File: config.mk
export PLATFORM = ihp-sg13g2
export DESIGN_NAME = uart_tx_fifo_bridge
export DESIGN_NICKNAME = d
export VERILOG_FILES = /design/src/rtl/uart_tx_fifo_bridge.sv
export SDC_FILE = /design/constraint.sdc
export NUM_CORES = 1
export LEC_CHECK = 0
export ABC_AREA = 1
export BUFFER_PORTS_ARGS = -buffer_cell sg13g2_buf_1
export CAP_MARGIN = 10
export CORE_UTILIZATION = 40
export DETAILED_ROUTE_END_ITERATION = 16
export MAX_ROUTING_LAYER = Metal4
export SYNTH_ARGS = -nofsm -noshare
export SYNTH_HDL_FRONTEND = slang
export SYNTH_SLANG_ARGS = --single-unit
File: constraint.sdc
create_clock -name clk -period 3.27 [get_ports clk]
set_input_delay 0.1635 -clock clk [delete_from_list [all_inputs] [get_ports clk]]
set_output_delay 0.1635 -clock clk [all_outputs]
set_load 0.05 [all_outputs]
File: src/rtl/uart_tx_fifo_bridge.sv
// rtl/uart_tx_fifo_bridge.sv - byte FIFO between UART receiver and transmitter in the echo path
//
// Ports:
//   clk          system clock
//   reset        asynchronous active-low reset
//   i_wr_valid   one-cycle pulse, i_wr_data holds a received byte
//   i_wr_data    received byte
//   i_tx_done    one-cycle pulse from the transmitter, frame finished
//   o_tx_start   one-cycle pulse launching a transmitter frame
//   o_tx_data    byte being transmitted, stable from o_tx_start until i_tx_done
//   o_count      bytes held in the FIFO (the byte in flight is not counted)
//   o_empty      o_count == 0
//   o_full       o_count == DEPTH
//   o_overflow   sticky, a byte was dropped because the FIFO was full
module uart_tx_fifo_bridge #(
    parameter int DEPTH  = 16,
    parameter int ADDR_W = 4
) (
    input  logic              clk,
    input  logic              reset,
    input  logic              i_wr_valid,
    input  logic [7:0]        i_wr_data,
    input  logic              i_tx_done,
    output logic              o_tx_start,
    output logic [7:0]        o_tx_data,
    output logic [ADDR_W:0]   o_count,
    output logic              o_empty,
    output logic              o_full,
    output logic              o_overflow
);

    typedef enum logic [1:0] {
        IDLE,
        START,
        BUSY,
        GAP
    } state_t;

    localparam logic [ADDR_W:0] COUNT_FULL = (ADDR_W + 1)'(DEPTH);

    state_t            state;
    logic [7:0]        mem [DEPTH];
    logic [ADDR_W-1:0] wr_ptr;
    logic [ADDR_W-1:0] rd_ptr;
    logic              pop;
    logic              push;

    assign o_empty = (o_count == '0);
    assign o_full  = (o_count == COUNT_FULL);

    // A pop frees a slot on the same edge, so a full FIFO still accepts a byte
    // when the FSM launches a frame on that edge.
    assign pop  = (state == IDLE) && !o_empty;
    assign push = i_wr_valid && (!o_full || pop);

    // Storage carries no reset; stale contents are unreachable once the
    // pointers and count are cleared.
    always_ff @(posedge clk) begin
        if (push) begin
            mem[wr_ptr] <= i_wr_data;
        end
    end

    always_ff @(posedge clk or negedge reset) begin
        if (!reset) begin
            state      <= IDLE;
            wr_ptr     <= '0;
            rd_ptr     <= '0;
            o_count    <= '0;
            o_tx_start <= 1'b0;
            o_tx_data  <= 8'h00;
            o_overflow <= 1'b0;
        end else begin
            if (push) begin
                wr_ptr <= wr_ptr + 1'b1;
            end
            if (i_wr_valid && !push) begin
                o_overflow <= 1'b1;
            end

            case ({push, pop})
                2'b10:   o_count <= o_count + 1'b1;
                2'b01:   o_count <= o_count - 1'b1;
                default: o_count <= o_count;
            endcase

            case (state)
                IDLE: begin
                    if (pop) begin
                        // On a full-FIFO push+pop, wr_ptr == rd_ptr; the read
                        // returns the old byte because the write lands after this edge.
                        o_tx_data  <= mem[rd_ptr];
                        rd_ptr     <= rd_ptr + 1'b1;
                        o_tx_start <= 1'b1;
                        state      <= START;
                    end
                end
                START: begin
                    // i_tx_done cannot belong to this frame yet, so it is ignored here.
                    o_tx_start <= 1'b0;
                    state      <= BUSY;
                end
                BUSY: begin
                    if (i_tx_done) begin
                        state <= GAP;
                    end
                end
                GAP: begin
                    // Keeps two cycles between i_tx_done and the next o_tx_start.
                    state <= IDLE;
                end
                default: state <= IDLE;
            endcase
        end
    end

endmodule
# Word-level counts from Yosys, hierarchy flattened
# Memory sizes are Yosys's and may differ from the RTL's. A register that Yosys moved wholly into a read port is not among the register bits.
# Index checks and enable logic that the tools add are counted.
dict set report classes {
  addsub 4
  n_eq_ne 8
  n_mux 8
  reduce_logical 15
}
# cell count
set op_table {}
lappend op_table {{5-bit one-hot mux with 2 select lines} 1}
lappend op_table {{4-bit by 1-bit adder with 4-bit output (second input constant)} 2}
lappend op_table {{2-bit one-hot mux with 4 select lines} 1}
lappend op_table {{2-bit equality test (second input constant)} 3}
lappend op_table {{2-bit AND reduction} 3}
lappend op_table {{5-bit by 1-bit adder with 5-bit output (second input constant)} 1}
lappend op_table {{5-bit equality test (second input constant)} 1}
lappend op_table {{5-bit zero test} 1}
lappend op_table {{5-bit by 1-bit subtractor with 5-bit output (second input constant)} 1}
lappend op_table {{2-bit by 1-bit equality test with 1-bit output (second input constant)} 2}
lappend op_table {{1-bit zero test} 4}
lappend op_table {{2-bit two-way mux} 2}
lappend op_table {{2-bit inequality test (second input constant)} 2}
lappend op_table {{2-bit nonzero test} 2}
lappend op_table {{1-bit logical AND} 3}
lappend op_table {{1-bit two-way mux} 3}
lappend op_table {{2-bit zero test} 1}
lappend op_table {{1-bit one-hot mux with 2 select lines} 1}
lappend op_table {{1-bit logical OR} 1}
dict set report totals {
  regBits 17
  mem_bits_rw 128
  mem_count 1
}
# name depth width read_ports rd_clocked_by_memory_dff write_ports line
set memory_table {}
lappend memory_table {mem 16 8 1 1 1 42} ;# logic [7:0] mem [DEPTH];

# Longest topological paths before layout
# Gate-level depths: netlist of the first run.
dict set report depth {
  depth_word 7
  ltp_mapped 12
  depth_no_buf 11
}

# Worst setup path before layout of the first run
# No wires, ideal clock.
dict set report synth_path {
  kind {register to register}
  start {register o_count[0]}
  end {memory mem[13][0]}
  setup_ps 128
  t_arrival_ps 1368
  required_ps 3142
  path_slack_ps 1774
  path_stages_with_launch 10
  period_less_slack_ps 1496
  path_cell_list {dfrbpq_1 nor2_1 and3_1 nand2b_2 nand2_2 buf_8 nor3_2 nand2_2 buf_8 o21ai_1}
}
dict set report synth_between {
  word_cells_on_any_way 9
}
# element line
set synth_rtl {}
lappend synth_rtl {{from (decl)} 26} ;# output logic [ADDR_W:0] o_count,
lappend synth_rtl {{from (signal assigned)} 82} ;# 2'b10: o_count <= o_count + 1'b1;
lappend synth_rtl {{from (signal assigned)} 83} ;# 2'b01: o_count <= o_count - 1'b1;
lappend synth_rtl {{from (signal assigned)} 84} ;# default: o_count <= o_count;
lappend synth_rtl {{5-bit equality test} 49} ;# assign o_full = (o_count == COUNT_FULL);
lappend synth_rtl {{net o_full} 28} ;# output logic o_full,
lappend synth_rtl {{1-bit zero test} 54} ;# assign push = i_wr_valid && (!o_full || pop);
lappend synth_rtl {{1-bit logical OR} 54}
lappend synth_rtl {{1-bit logical AND} 54}
lappend synth_rtl {{1-bit two-way mux} 59} ;# if (push) begin
lappend synth_rtl {{1-bit two-way mux (not written as such)} 60} ;# mem[wr_ptr] <= i_wr_data;
lappend synth_rtl {{to (decl)} 42}
# The timed path passes the listed nets, and every way through them passes these cells.

==> flow_metrics.env, run 1 <==
export IMPL_outcome="finished with violations"
export IMPL_violations="fanout limit"
export IMPL_crit_type="register to register"
export IMPL_grt_max_degree=17
export IMPL_ff2ff_path_depth=11
export IMPL_layout_commonest_cell="dfrbpq_1"
export IMPL_yosys_warnings=1
export IMPL_grt_pass1_vias=6034
export IMPL_timing_rr_end="o_tx_data[5]$_DFFE_PN0P_"
export IMPL_pin_count=29
export IMPL_rsz0062_at_grt="no"
export IMPL_hold_depth=3
export IMPL_place_inst=966
export IMPL_slew_headroom_pct=88.0
export IMPL_required_ns=3.52
export IMPL_crit_cells=11
export IMPL_cts_setup_buffers=0
export IMPL_drv_fanout=1
export IMPL_antenna_cells=0
export IMPL_swShare_pct=27.3
export IMPL_arrival_ns=2.05
export IMPL_ir_worst_vdd_mv=8.56
export IMPL_finalCritPeriodShare_pct=55.0
export IMPL_cts_resized=0
export IMPL_tns_ns=0
export IMPL_min_from="i_wr_data[0]"
export IMPL_seq_area_frac_synth_pct=57.7
export IMPL_dp_hpwl_mm=19.2
export IMPL_hold_viol=0
export IMPL_dpl_cell_area_um2=14200
export IMPL_critical_path_max_stage_delay_ns=0.23
export IMPL_min_to="mem[12][0]$_DFFE_PP_"
export IMPL_fillers=1866
export IMPL_fin_nets=1033
export IMPL_fp_row_count=47
export IMPL_ff_latch_area_um2=7500
export IMPL_final_cells=1026
export IMPL_portBuffers=28
export IMPL_final_cell_mix="153 x dfrbpq_1, 152 x o21ai_1, 150 x nand2_1"
export IMPL_core_um2=31900
export IMPL_antenna_found_initial=0
export IMPL_p_per_area_nw_per_um2=510
export IMPL_syn_avg_cell_area_um2=16.8
export IMPL_intPower_mw=5.86
export IMPL_nWellTaps=0
export IMPL_post_route_min_period_ns=1.80
export IMPL_synth_area_um2=13000
export IMPL_timing_fmax_mhz=556
export IMPL_pwr_share_comb_pct=23.9
export IMPL_p_clk_share_pct=26.0
export IMPL_timing_rr_start="rd_ptr[0]$_DFFE_PN0P_"
export IMPL_clkSinkCount=153
export IMPL_clock_skew_ns=0.00642
export IMPL_area_growth_pct=21.8
export IMPL_synth_seq_cells=153
export IMPL_clock_root_buffer="buf_8"
export IMPL_startpoint_type="register"
export IMPL_grt_pass1_wl_mm=39.8
export IMPL_tightest_slew_ns=0.302
export IMPL_synth_cell_types=29
export IMPL_maxSlewViolCount=0
export IMPL_start_util_pct=40.7
export IMPL_critPathCaptureType="register"
export IMPL_wl_per_cell_um=24.6
export IMPL_first_pass_iters=4
export IMPL_finalSetupViolCount=0
export IMPL_cp_common_cell="buf_1"
export IMPL_syn_inst=774
export IMPL_cts_tree="done"
export IMPL_vias=5805
export IMPL_drt_initial_drc_count=327
export IMPL_final_area_um2=15800
export IMPL_cp_slowest_cell="dfrbpq_1"
export IMPL_die_w_um=215
export IMPL_crit_path_max_fanout=8
export IMPL_clock_latency_ns=0.37
export IMPL_die_y_um=215
export IMPL_multi_input_area_um2=4790
export IMPL_grt_use_total_pct=10.4
export IMPL_ant_nets=0
export IMPL_vias_per_cell=5.66
export IMPL_die_area_um2=46300
export IMPL_hp_class="input pin to register"
export IMPL_drc=0
export IMPL_reg2reg_slack_ns=1.47
export IMPL_numCtsBuffers=49
export IMPL_cts_htree_levels=5
export IMPL_gp_congestion=0.535
export IMPL_p_leak_nw=1090
export IMPL_crit_family="buffers and inverters"
export IMPL_seqPwrFrac_pct=50.1
export IMPL_clock_path_buffers=3
export IMPL_drive_above_1_share_pct=8.09
export IMPL_drt_total_wl_mm=25.3
export IMPL_synthFlopType="dfrbpq_1"
export IMPL_grt_ovfl_total=0
export IMPL_crit_chain="buf_1 -> buf_1 -> nor2_1 -> buf_1 -> buf_1 -> buf_1 -> a221oi_1 -> o21ai_1 -> nand3_1 -> and2_1 -> a21oi_1"
export IMPL_maxCapViolCount=0
export IMPL_clk_pin_slew_ns=0.03
export IMPL_critPathBufInv=5
export IMPL_p_sw_mw=2.20
==> cell type report <==
type / count / area share (%)
flip-flops and latches: 153 / 47.4
multi-input cells: 541 / 30.3
clock buffers: 49 / 9.51
tie cells: 128 / 5.87
repair buffers: 116 / 5.55
inverters: 32 / 1.15
clock inverters: 7 / 0.241
==> worst max path at each step <==
| stage | start | end | slack, ns |
|---|---|---|---|
| final | rd_ptr[0]$_DFFE_PN0P_ | o_tx_data[5]$_DFFE_PN0P_ | 1.47 |
| after detailed placement | rd_ptr[0]$_DFFE_PN0P_ | o_tx_data[5]$_DFFE_PN0P_ | 1.49 |
| after floorplan | o_count[0]$_DFFE_PN0P_ | mem[13][0]$_DFFE_PP_ | 1.77 |
| after global routing | rd_ptr[0]$_DFFE_PN0P_ | o_tx_data[5]$_DFFE_PN0P_ | 1.28 |
| after global placement | rd_ptr[0]$_DFFE_PN0P_ | o_tx_data[5]$_DFFE_PN0P_ | 1.59 |
| after CTS | rd_ptr[0]$_DFFE_PN0P_ | o_tx_data[5]$_DFFE_PN0P_ | 1.47 |
==> cell usage after synthesis (2+ instances only) <==
library cell / instances / area (µm²)
a21o_1: 5 / 63.5
a21oi_1: 31 / 281
a221oi_1: 6 / 87.1
a22oi_1: 15 / 163
and2_1: 2 / 18.1
buf_1: 22 / 160
buf_2: 11 / 99.8
buf_4: 9 / 131
buf_8: 5 / 118
dfrbpq_1: 153 / 7500
inv_1: 30 / 163
nand2_1: 150 / 1090
nand2_2: 24 / 261
nand2b_1: 47 / 426
nand3_1: 61 / 553
nor2_1: 26 / 189
nor2_2: 4 / 43.5
nor2b_1: 2 / 18.1
nor3_1: 2 / 18.1
nor3_2: 2 / 32.7
o21ai_1: 152 / 1380
xnor2_1: 8 / 116
==> per-stage QoR <==
| stage | total power, mW | utilization, % | setup WS [ns] | hold slack [ns] |
|---|---|---|---|---|
| 2_1_floorplan | 5.39 | - | 1.77 | 0.261 |
| 5_1_grt | 8.48 | 49.6 | 1.28 | 0.0164 |
| 6_report | 8.07 | 49.6 | 1.47 | 0.0228 |
| 4_1_cts | 8.10 | 49.6 | 1.47 | 0.00460 |
| 3_5_place_dp | 5.98 | 44.6 | 1.49 | 0.280 |
| 3_3_place_gp | 5.93 | 44.6 | 1.59 | 0.273 |
==> layer usage <==
metal   GRT usage (%)  wire, µm  up-vias
Metal5              -         0        -
Metal4              0       660        0
Metal3           12.0     11000      108
Metal2           18.7     13600     2602
Metal1              -         -     3095
==> power by group through the flow <==
stage	sequential [mW]	combinational, mW	clock (mW)
6_report	4.04	1.93	2.10
5_1_grt	4.12	2.17	2.20
4_1_cts	4.05	1.93	2.11
3_5_place_dp	4.06	1.92	0
3_3_place_gp	4.06	1.87	0
2_1_floorplan	4.05	1.34	0
==> registers in the layout, summed over array words and instances (netlist names) <==
signal,count
o_count,5
rd_ptr,4
state,2
o_overflow,1
o_tx_data,8
o_tx_start,1
wr_ptr,4
mem,128
==> logic make-up after synthesis <==
group,count (synthesis),share of synthesized area (%)
AND/OR/NAND/NOR,323,20.7
AO/OA/AOI/OAI,210,15.3
flip-flops,153,57.7
buffers and inverters,79,5.31
XOR/XNOR,8,0.894
other,1,0.0559
==> worst min-delay path: cells and delay by family <==
family                 cells  cell delay, ns
AO/OA/AOI/OAI              1            0.07
buffers and inverters      2            0.11
==> repair_timing <==
item,CTS,global route
endpoints found under the hold margin,5,0
setup endpoints to repair,0,0
hold buffers,4,0
Power figures use the tool's default switching activity.
==> inputs of run 2 (changes only) <==
Settings changed: ABC_AREA 1 to 0.
Clock period 3.27 ns to 1.6 ns, I/O delays scaled along.
==> run 2 against run 1 <==
  * The run still ends with fanout limit unresolved
  * Die area up 1.9%
  * Combinational power is 150% higher
  * Critical endpoint is now mem[5][1]$_DFFE_PP_
  * Clock power grew 110%
  * Largest cell class unchanged
  * Total power grew 120%
  * Highest routed layer unchanged
==> flow_metrics.env, run 2 <==
export IMPL_grt_pass1_vias=4902
export IMPL_ant_nets=0
export IMPL_ir_worst_vdd_mv=12.8
export IMPL_p_total_mw=17.4
export IMPL_synth_seq_cells=153
export IMPL_hp_class="input pin to register"
export IMPL_fin_nets=740
export IMPL_clock_root_buffer="buf_8"
export IMPL_clock_latency_ns=0.37
export IMPL_grt_max_degree=17
export IMPL_synthFlopType="dfrbpq_1"
export IMPL_drc=0
export IMPL_pin_count=29
export IMPL_required_ns=1.85
export IMPL_yosys_top_cells_area="dfrbpq_1 56%, mux2_1 21%, mux4_1 9.5%"
export IMPL_drt_initial_drc_count=200
export IMPL_timing_hold_ws_ns=0.0215
export IMPL_synth_commonest_cells="155 x mux2_1, 153 x dfrbpq_1, 33 x mux4_1"
export IMPL_final_area_um2=16000
export IMPL_critical_path_max_stage_delay_ns=0.27
export IMPL_arrival_ns=1.75
export IMPL_p_leak_nw=1140
export IMPL_crit_type="register to register"
export IMPL_fillers=1734
export IMPL_cp_slowest_cell="or4_2"
export IMPL_critPathBufInv=2
export IMPL_synth_most_common_cell="mux2_1"
export IMPL_maxSlewViolCount=0
export IMPL_die_area_um2=47200
export IMPL_synth_cell_types=28
export IMPL_dpl_cell_area_um2=14400
export IMPL_portBuffers=28
export IMPL_grt_ovfl_total=0
export IMPL_seq_area_frac_synth_pct=56.5
export IMPL_maxCapViolCount=0
export IMPL_synth_largest_area_cell="dfrbpq_1"
export IMPL_die_w_um=217
export IMPL_hold_viol=0
export IMPL_violations="fanout limit"
export IMPL_crit_family="simple AND/OR/NAND/NOR gates"
export IMPL_numCtsBuffers=49
export IMPL_pre_cts_slack_ns=-0.108
export IMPL_top_regs="mem (128), o_tx_data (8), o_count (5)"
export IMPL_finalCritPeriodShare_pct=93.8
export IMPL_finalSetupViolCount=0
export IMPL_ff_latch_area_um2=7500
export IMPL_nWellTaps=0
export IMPL_layout_setup_ws_ns=0.0992
export IMPL_antenna_cells=0
export IMPL_multi_input_area_um2=5040
export IMPL_clk_pin_slew_ns=0.03
export IMPL_wl_per_cell_um=32.2
export IMPL_grt_pass1_wl_mm=36.2
export IMPL_vias=4450
export IMPL_tns_ns=0
export IMPL_antenna_found_initial=0
export IMPL_cts_setup_buffers=0
export IMPL_synth_area_um2=13300
export IMPL_syn_avg_cell_area_um2=26.7
export IMPL_syn_inst=498
export IMPL_cts_tree="done"
export IMPL_first_pass_iters=4
export IMPL_crit_chain="or4_1 -> nor3_2 -> buf_1 -> buf_1 -> or4_2 -> mux2_1"
export IMPL_die_y_um=217
export IMPL_area_growth_pct=20.7
export IMPL_dp_hpwl_mm=16.9
export IMPL_yosys_warnings=1
export IMPL_rsz0062_at_grt="no"
export IMPL_drive_above_1_share_pct=10.2
export IMPL_slew_headroom_pct=75.3
export IMPL_layout_commonest_cell="mux2_1"
export IMPL_largest_reg_flops=128
export IMPL_startpoint_type="register"
export IMPL_critPathCaptureType="register"
export IMPL_post_route_min_period_ns=1.50
export IMPL_timing_fmax_mhz=666
export IMPL_grt_use_total_pct=9.44
export IMPL_core_um2=32300
export IMPL_tightest_slew_ns=0.619
export IMPL_clock_path_buffers=3
export IMPL_drt_total_wl_mm=23.6
export IMPL_outcome="finished with violations"
export IMPL_vias_per_cell=6.07
export IMPL_cp_common_cell="buf_1"
export IMPL_synth_top_area_share_pct=56.5
export IMPL_final_core_util_pct=49.6
export IMPL_gp_congestion=0.565
export IMPL_regMostFlops="mem"
export IMPL_crit_path_max_fanout=8
export IMPL_clock_skew_ns=0.00385
export IMPL_start_util_pct=41.1
export IMPL_place_inst=672
export IMPL_fp_row_count=47
export IMPL_final_cell_mix="155 x mux2_1, 153 x dfrbpq_1, 128 x tiehi"
export IMPL_final_cells=733
export IMPL_cts_htree_levels=5
export IMPL_clkSinkCount=153
export IMPL_drv_fanout=1
export IMPL_p_per_area_nw_per_um2=1090
==> run 2: cell count changes after synthesis, moves of 12 or more <==
cell	before	now
nand2b_1	47	4
nand2_1	150	9
o21ai_1	152	14
mux4_1	0	33
nand3_1	61	4
a21oi_1	31	2
nand2_2	24	0
nor2_1	26	6
or4_1	0	12
a22oi_1	15	2
mux2_1	0	155
inv_1	30	9
==> run 2: per-layer routing <==
layer | share of wire, % | track usage [%] | wire, µm
Metal5 | 0 | - | 0
Metal4 | 1.7 | 0.0837 | 407
Metal3 | 47 | 11.5 | 11000
Metal2 | 52 | 16.2 | 12200
==> run 2: kinds of logic (layout without fill, tap and decap cells) <==
| group | count (synthesis) | in the layout | synth area share [%] |
|---|---|---|---|
| muxes | 188 | 188 | 30.7 |
| DFF | 153 | 153 | 56.5 |
| buffers and inverters | 68 | 176 | 5.77 |
| and+or+nand+nor | 59 | 59 | 4.62 |
| AOI/OAI and AO/OA | 18 | 18 | 1.26 |
| xor gates and xnor gates | 11 | 11 | 1.20 |
| other | 1 | 128 | 0.0547 |
==> run 2: timing repair <==
| item | CTS | global route |
|---|---|---|
| hold endpoints to repair | 11 | 4 |
| setup endpoints to repair | 8 | 32 |
| gates resized for setup | 2 | 4 |
| hold buffers | 4 | 1 |
==> run 2: layout make-up <==
cell class              instances  share of cell area [%]
repair buffers                111                    6.10
clock inverters                 7                   0.238
multi-input cells             276                    31.4
flip-flops and latches        153                    46.8
clock buffers                  49                    9.38
tie cells                     128                    5.79
inverters                       9                   0.306
==> run 2: where the power goes <==
part	switching (mW)	internal, mW
Combinational	2.04	2.72
Sequential	0.644	7.74
Clock	1.33	2.97
==> run 2: path summary, 6_finish.rpt <==
check	from	endpoint	slack, ns	depth (start not counted)
worst max-delay path	o_count[0]$_DFFE_PN0P_	mem[5][1]$_DFFE_PP_	0.1	6
worst min-delay path	i_wr_data[0]	mem[12][0]$_DFFE_PP_	0.02	2
worst max register to register	o_count[0]$_DFFE_PN0P_	mem[5][1]$_DFFE_PP_	0.1	6
worst min register to register	o_tx_start$_DFFE_PN0P_	o_tx_start$_DFFE_PN0P_	0.29	2
max in group asynchronous	reset	o_tx_data[0]$_DFFE_PN0P_	1.16	2
min in group asynchronous	reset	wr_ptr[0]$_DFFE_PN0P_	0.05	1
==> inputs of run 3 (changes only) <==
Settings changed: PLACE_DENSITY_LB_ADDON from default to 0.08.
==> run 3 against run 2 <==
  * Routed wire length is 4.4% higher
  * Flip-flop and latch count stayed put
  * Worst setup slack better by 0.0035 ns
  * Global-route usage is 0.51 points higher
  * Clock-buffer cell count stayed put
  * Register-to-register slack hardly changed
  * Combinational power hardly changed
  * Via count is 0.83% higher
  * Core utilization is 0.42 points higher
  * Fmax is 0.23% higher
  * The run still ends with fanout limit unresolved
  * Cell area is 0.84% higher
  * Critical path depth is 2 higher
==> flow_metrics.env, run 3 (same netlist as run 2, synthesis figures left out) <==
export IMPL_place_inst=673
export IMPL_drive_above_1_share_pct=10.5
export IMPL_start_util_pct=41.1
export IMPL_top_regs="mem (128), o_tx_data (8), o_count (5)"
export IMPL_final_cell_mix="155 x mux2_1, 153 x dfrbpq_1, 128 x tiehi"
export IMPL_clock_path_buffers=3
export IMPL_startpoint_type="register"
export IMPL_clock_skew_ns=0.00538
export IMPL_grt_ovfl_total=0
export IMPL_numCtsBuffers=49
export IMPL_finalCritPeriodShare_pct=93.6
export IMPL_slew_headroom_pct=77.8
export IMPL_crit_path_max_fanout=8
export IMPL_outcome="finished with violations"
export IMPL_maxSlewViolCount=0
export IMPL_finalSetupViolCount=0
export IMPL_arrival_ns=1.75
export IMPL_vias_per_cell=6.03
export IMPL_ir_worst_vdd_mv=8.47
export IMPL_antenna_cells=0
export IMPL_hold_depth=2
export IMPL_grt_pass1_wl_mm=37.4
export IMPL_hp_class="input pin to register"
export IMPL_grt_use_total_pct=9.94
export IMPL_cts_tree="done"
export IMPL_dpl_cell_area_um2=14400
export IMPL_regMostFlops="mem"
export IMPL_fillers=1737
export IMPL_grt_max_degree=17
export IMPL_antenna_found_initial=0
export IMPL_clock_root_buffer="buf_8"
export IMPL_drc=0
export IMPL_nWellTaps=0
export IMPL_die_y_um=217
export IMPL_first_pass_iters=4
export IMPL_timing_fmax_mhz=668
export IMPL_clk_pin_slew_ns=0.03
export IMPL_critPathCaptureType="register"
export IMPL_p_leak_nw=1130
export IMPL_p_per_area_nw_per_um2=1080
export IMPL_tns_ns=0
export IMPL_tightest_slew_ns=0.556
export IMPL_wl_per_cell_um=33.1
export IMPL_grt_pass1_vias=5005
export IMPL_core_um2=32300
export IMPL_violations="fanout limit"
export IMPL_timing_rr_end="mem[9][4]$_DFFE_PP_"
export IMPL_drv_fanout=1
export IMPL_gp_congestion=0.581
export IMPL_hold_viol=0
export IMPL_crit_type="register to register"
export IMPL_drt_initial_drc_count=216
export IMPL_final_area_um2=16200
export IMPL_fp_row_count=47
export IMPL_fin_nets=751
export IMPL_clkSinkCount=153
export IMPL_die_area_um2=47200
export IMPL_min_to="mem[5][6]$_DFFE_PP_"
export IMPL_vias=4487
export IMPL_rsz0062_at_grt="no"
export IMPL_layout_commonest_cell="mux2_1"
export IMPL_largest_reg_flops=128
export IMPL_post_route_min_period_ns=1.50
export IMPL_min_from="i_wr_data[6]"
export IMPL_final_cells=744
export IMPL_clock_latency_ns=0.37
export IMPL_reg2reg_slack_ns=0.10
export IMPL_maxCapViolCount=0
export IMPL_die_w_um=217
export IMPL_required_ns=1.85
export IMPL_cts_htree_levels=5
export IMPL_timing_rr_start="o_count[0]$_DFFE_PN0P_"
export IMPL_drt_total_wl_mm=24.6
export IMPL_ant_nets=0
export IMPL_pin_count=29
export IMPL_area_growth_pct=21.8
export IMPL_dp_hpwl_mm=17.5
export IMPL_portBuffers=28
export IMPL_ff2ff_path_depth=8
## run 3: timing repair
item                       4_1_cts  5_1_grt
gates resized for setup          3        4
setup buffers                    2        5
hold endpoints to repair        13        0
pin swaps                        1        2
gates cloned                     0        0
hold buffers                     8        0
setup endpoints to repair       23       49
## run 3: layout make-up
class                   instances  area, µm²  area share [%]
flip-flops and latches        153       7500            46.4
multi-input cells             276       5010            31.0
clock buffers                  49       1500            9.30
repair buffers                122       1140            7.03
tie cells                     128        929            5.75
inverters                       9       49.0           0.303
clock inverters                 7       38.1           0.236
## run 3: routing by layer
| layer | share of wire [%] | wire length (µm) | vias up | GRT usage (%) |
|---|---|---|---|---|
| Metal5 | 0 | 0 | - | - |
| Metal4 | 1.4 | 349 | 0 | 0.0651 |
| Metal3 | 46 | 11400 | 49 | 11.9 |
| Metal2 | 52 | 12900 | 2121 | 17.3 |
| Metal1 | - | - | 2317 | - |
## run 3: worst max-delay path by stage
stage | startpoint | endpoint | slack [ns] | cells past startpoint
2_1_floorplan | o_count[0]$_DFFE_PN0P_ | mem[12][0]$_DFFE_PP_ | 0.16 | 8
3_3_place_gp | wr_ptr[3]$_DFFE_PN0P_ | mem[10][2]$_DFFE_PP_ | -0.03 | 4
3_5_place_dp | wr_ptr[3]$_DFFE_PN0P_ | mem[10][0]$_DFFE_PP_ | -0.005 | 4
4_1_cts | o_count[0]$_DFFE_PN0P_ | mem[9][0]$_DFFE_PP_ | 0.03 | 8
5_1_grt | o_count[0]$_DFFE_PN0P_ | mem[15][2]$_DFFE_PP_ | 0.01 | 8
6_report | o_count[0]$_DFFE_PN0P_ | mem[9][4]$_DFFE_PP_ | 0.10 | 8
## run 3: critical path, stage by stage, from the launching register on
cell and delay, ns:
dfrbpq_1 0.17, or4_1 0.23, nor3_2 0.16, buf_1 0.11
buf_1 0.15, buf_2 0.13, or4_1 0.10, buf_4 0.14
mux2_1 0.18
## run 3: report_power, final
part	switching (mW)	internal (mW)
Clock	1.33	2.98
Combinational	1.99	2.76
Sequential	0.708	7.74
## run 3: through the flow
step / total power, mW / setup slack (ns) / hold WS, ns / util [%]
global route: 18.3 / 0.0118 / 0.0207 / 50.0
detailed placement: 13.2 / -0.00493 / 0.265 / 44.6
floorplan: 12.1 / 0.162 / 0.177 / -
global placement: 13.2 / -0.0251 / 0.276 / 44.6
CTS: 17.6 / 0.0346 / 0.0192 / 49.9
finish: 17.5 / 0.103 / 0.0356 / 50.0
